--- src/rtl/mpsub256_serial.sv ---
// Serial 256-bit subtractor: one LIMB_W-bit limb per clock, least significant limb first,
// producing a 257-bit two's-complement difference with the final borrow in bit 256.
module mpsub256_serial #(
   parameter int LIMB_W = 32
) (
   input  logic         CLK,
   input  logic         RST,
   input  logic [255:0] a_in,
   input  logic [255:0] b_in,
   input  logic         write,
   input  logic         start,
   output logic [256:0] d_out,
   output logic         ready,
   output logic         busy
);

   localparam int N_LIMBS = 256 / LIMB_W;
   localparam int IDX_W   = $clog2(N_LIMBS);

   typedef enum logic {
      IDLE,
      RUN
   } state_t;

   state_t             state;
   state_t             state_next;
   logic [IDX_W-1:0]   idx;
   logic               borrow;
   logic [255:0]       a_reg;
   logic [255:0]       b_reg;

   logic               load_op;
   logic               step;
   logic               first;
   logic               last;
   logic [7:0]         limb_base;
   logic [LIMB_W-1:0]  a_limb;
   logic [LIMB_W-1:0]  b_limb;
   logic               borrow_in;
   logic [LIMB_W:0]    diff_ext;

   always_ff @(posedge CLK) begin
      if (RST) begin
         state <= IDLE;
      end else begin
         state <= state_next;
      end
   end

   // Start wins over write in IDLE; both are ignored while a run is in flight.
   always_comb begin
      state_next = state;
      load_op    = 1'b0;
      step       = 1'b0;
      first      = 1'b0;
      last       = 1'b0;
      case (state)
         IDLE: begin
            if (start) begin
               step       = 1'b1;
               first      = 1'b1;
               state_next = RUN;
            end else if (write) begin
               load_op = 1'b1;
            end
         end
         RUN: begin
            step = 1'b1;
            if (idx == IDX_W'(N_LIMBS - 1)) begin
               last       = 1'b1;
               state_next = IDLE;
            end
         end
         default: begin
            state_next = IDLE;
         end
      endcase
   end

   // idx is always 0 in IDLE, so limb 0 is selected on the launching edge.
   always_comb begin
      limb_base = 8'(idx) * 8'(LIMB_W);
      a_limb    = a_reg[limb_base +: LIMB_W];
      b_limb    = b_reg[limb_base +: LIMB_W];
      borrow_in = first ? 1'b0 : borrow;
      diff_ext  = {1'b0, a_limb} - {1'b0, b_limb} - {{LIMB_W{1'b0}}, borrow_in};
   end

   always_ff @(posedge CLK) begin
      if (RST) begin
         idx    <= '0;
         borrow <= 1'b0;
         ready  <= 1'b0;
         d_out  <= '0;
         a_reg  <= '0;
         b_reg  <= '0;
      end else begin
         ready <= last;
         if (load_op) begin
            a_reg <= a_in;
            b_reg <= b_in;
         end
         if (step) begin
            d_out[limb_base +: LIMB_W] <= diff_ext[LIMB_W-1:0];
            borrow                     <= diff_ext[LIMB_W];
            idx                        <= last ? '0 : idx + 1'b1;
            if (last) begin
               d_out[256] <= diff_ext[LIMB_W];
            end
         end
      end
   end

   assign busy = (state == RUN);

endmodule

--- config.mk ---
export PLATFORM = asap7
export DESIGN_NAME = mpsub256_serial
export DESIGN_NICKNAME = d
export VERILOG_FILES = /design/src/rtl/mpsub256_serial.sv
export SDC_FILE = /design/constraint.sdc
export NUM_CORES = 2
export LEC_CHECK = 0
export ABC_CLOCK_PERIOD_IN_PS = 1405
export BUFFER_PORTS_ARGS = -buffer_cell BUFx2_ASAP7_75t_R
export CAP_MARGIN = 10
export CELL_PAD_IN_SITES_DETAIL_PLACEMENT = 1
export CELL_PAD_IN_SITES_GLOBAL_PLACEMENT = 1
export CORE_ASPECT_RATIO = 0.9
export CORE_UTILIZATION = 45
export CORNER = TC
export DETAILED_ROUTE_END_ITERATION = 6
export GPL_TIMING_DRIVEN = 0
export MAX_ROUTING_LAYER = M5
export PLACE_DENSITY_LB_ADDON = 0.1
export SYNTH_ARGS = -nofsm -noshare
export SYNTH_HDL_FRONTEND = slang
export SYNTH_SLANG_ARGS = --single-unit
export TNS_END_PERCENT = 30
--- constraint.sdc ---
# times in ps, capacitances in fF
create_clock -name CLK -period 1405 [get_ports CLK]
set_clock_uncertainty 20 [all_clocks]
set_input_delay 281 -clock CLK [delete_from_list [all_inputs] [get_ports CLK]]
set_output_delay 281 -clock CLK [all_outputs]
set_load 2 [all_outputs]
==> results.json <==
{
  "slew_headroom": 0.1782,
  "track_usage": 0.2382,
  "fmax_mhz": 1062,
  "synthFlopType": "DFFHQNx1",
  "yosysMostFrequentCell": "DFFHQNx1",
  "core_mm2": 0.001211,
  "drc": 0,
  "grt_pass1_wl_mm": 29.13,
  "min_path_type": "reg -> reg",
  "cts_buffers": 43,
  "ios": 775,
  "power_w": 0.002095,
  "cts_max_path_buffers": 3,
  "arrival_ps": 1004,
  "htreeDepth": 2,
  "start_util": 0.4528,
  "diodes": 0,
  "wl_per_cell_um": 4.095,
  "area_growth_pct": 15.48,
  "grt_pass1_vias": 40295,
  "dp_hpwl_mm": 17.14,
  "worst_pin_slew_ps": 263.0,
  "startpoint_type": "flop",
  "netlist_area_um2": 548.5,
  "via_per_inst": 8.828,
  "ys_types": 45,
  "cts.sinks": 775,
  "dr_wl_m4_mm": 2.672,
  "ys_ff_latch": 775,
  "gr-total-overflow": 0,
  "synth_top_area_frac": 0.4120,
  "wl_m3_mm": 10.26,
  "largest_reg_flops": 257,
  "cts_tree": "built",
  "dpl_cell_area_um2": 613.9,
  "grt_start_max_net_pins": 25,
  "max_cap_viol_count": 0,
  "period_minus_slack_ps": 941.9,
  "critical_path_required_ps": 1467,
  "first_pass_iters": 5,
  "synth.area.top_cells": "DFFHQNx1, OA211x2, NAND2x1",
  "async_flop_share": 0,
  "postCtsHoldBufs": 0,
  "syn_nets": 4673,
  "syn_area_per_cell_um2": 0.1321,
  "tns_ps": 0,
  "synth_largest_area_cell": "DFFHQNx1",
  "cts_root_buffer": "BUFx8",
  "combPwrFrac": 0.389,
  "die_x_um": 38.80,
  "clock_latency_ps": 107,
  "r2r_cells": 24,
  "critPathKind": "reg -> reg",
  "fin_crit_sh": 0.6704,
  "dr_total_vias": 46888,
  "ys_seq_area_frac": 0.4120,
  "path_clk_slew_ps": 20,
  "p_seq_frac": 0.360,
  "routed_wl_mm": 21.75,
  "cts_setup_buffers": 0,
  "power_density_mw_per_mm2": 3307,
  "p_leak_nw": 576.0,
  "p_sw_frac": 0.3629,
  "drt-initial-drc-count": 1289,
  "die_area_mm2": 0.001363,
  "rsz0062_at_grt": "no",
  "slew_violations": 0,
  "crit_path_max_fanout": 10,
  "min_path_cells": 1,
  "port_buffers": 774,
  "final_area_um2": 633.5,
  "netlist_top_cells_count": "DFFHQNx1, OA211x2, NAND2x1",
  "place.gp.congestion": 0.7600,
  "drive_gt1_frac": 0.4777,
  "status": "complete, no violations",
  "core.rowCount": 122,
  "antenna_left": 0,
  "synthCells": 4154,
  "power_switching_w": 0.0007602,
  "yosysWarnings": 1,
  "power_frac_clock": 0.251,
  "drt-m2-wl_mm": 8.105,
  "ir_drop_mv": 1.672,
  "die_y_um": 35.12,
  "hold_ws_ps": 32.57,
  "cts.repair.resized": 0,
  "crit_path_end_kind": "flop",
  "setup_viol": 0,
  "nets": 5492,
  "internal_power_w": 0.001334,
  "hold_viol": 0
}
[worst paths after layout]
kind / startpoint / endpoint / slack, ps
min: d_out[246] / d_out[246] / 33
max reg2reg: idx[1] / d_out[252] / 463
max: idx[1] / d_out[252] / 463
min reg2reg: d_out[246] / d_out[246] / 33
[layout by cell type (no fill, tap or decap), types with 13 or more instances in the layout]
master / count
AND2x2: 169
NAND2x1: 648
AND4x1: 18
XNOR2x2: 64
DFFHQNx1: 775
XOR2x2: 22
OR4x1: 21
OR3x1: 71
OA222x2: 13
OA21x2: 82
AOI211x1: 27
BUFx2: 1101
INVx1: 387
OAI21x1: 33
NOR2x1: 52
AO21x1: 341
BUFx16f: 38
BUFx3: 22
AND3x1: 46
OA22x2: 18
AO22x1: 41
OR2x2: 27
OAI22x1: 15
OA211x2: 750
AO221x1: 21
AOI21x1: 86
[routing by layer]
| layer | track usage | vias up | part of all wire |
|---|---|---|---|
| M1 | - | 16055 | - |
| M2 | 0.4385 | 26311 | 0.37 |
| M3 | 0.3715 | 3916 | 0.47 |
| M4 | 0.04660 | 606 | 0.12 |
| M5 | 0.03425 | 0 | 0.033 |
| M6 | - | 0 | 0 |
| M7 | - | - | 0 |
[power groups by stage]
stage | Sequential [W] | Combinational (W) | Clock, W
finish | 0.000753 | 0.000815 | 0.000526
global route | 0.000755 | 0.000835 | 0.000540
CTS | 0.000755 | 0.000803 | 0.000522
detailed placement | 0.000776 | 0.000801 | 0
global placement | 0.000776 | 0.000795 | 0
floorplan | 0.000770 | 0.000594 | 0
[kinds of logic (layout without fill, tap and decap cells)]
kind of cell	count (synthesis)	count (layout)	share of synthesized area
AOI/OAI and AO/OA	1464	1464	0.3043
and+or+nand+nor	1071	1071	0.1742
DFF	775	775	0.4120
buffers and inverters	746	1597	0.08112
xor gates and xnor gates	86	86	0.02514
adders and majority gates	12	12	0.003269
[metrics by stage]
stage | std cells | utilization | worst slack (ps)
after floorplan | 4154 | - | 639.5
after CTS | 5311 | 0.5229 | 483.7
after detailed placement | 5234 | 0.5068 | 490.6
final | 5311 | 0.5229 | 463.1
after global placement | 5234 | 0.5068 | 493.5
after global routing | 5311 | 0.5229 | 456.4
[layout make-up]
type | count | area, um^2
clock buffer | 70 | 18.68
multi-input combinational | 2633 | 278.1
inverter | 389 | 17.06
timing repair buffer | 774 | 56.42
tap | 306 | 8.923
buffer | 357 | 27.44
sequential | 775 | 226.0
clock inverter | 7 | 0.8894
fill | 8418 | 577.9
[critical path, stage by stage (launching register included)]
cell and delay, ps:
DFFHQNx1 66, BUFx6f 31, BUFx6f 27, BUFx3 37, BUFx2 54, BUFx2 50
BUFx2 48, AND2x2 32, AO21x1 22, OA222x2 29, AND2x2 19, AO21x1 30
FAx1 45, MAJx2 39, NOR2x1 18, INVx1 20, FAx1 31, AO32x1 41
OA211x2 38, OA21x2 28, AO221x2 46, NOR3x1 18, OA31x2 33, XNOR2x2 59
OAI22x1 23
(Power assumes the default switching activity.)
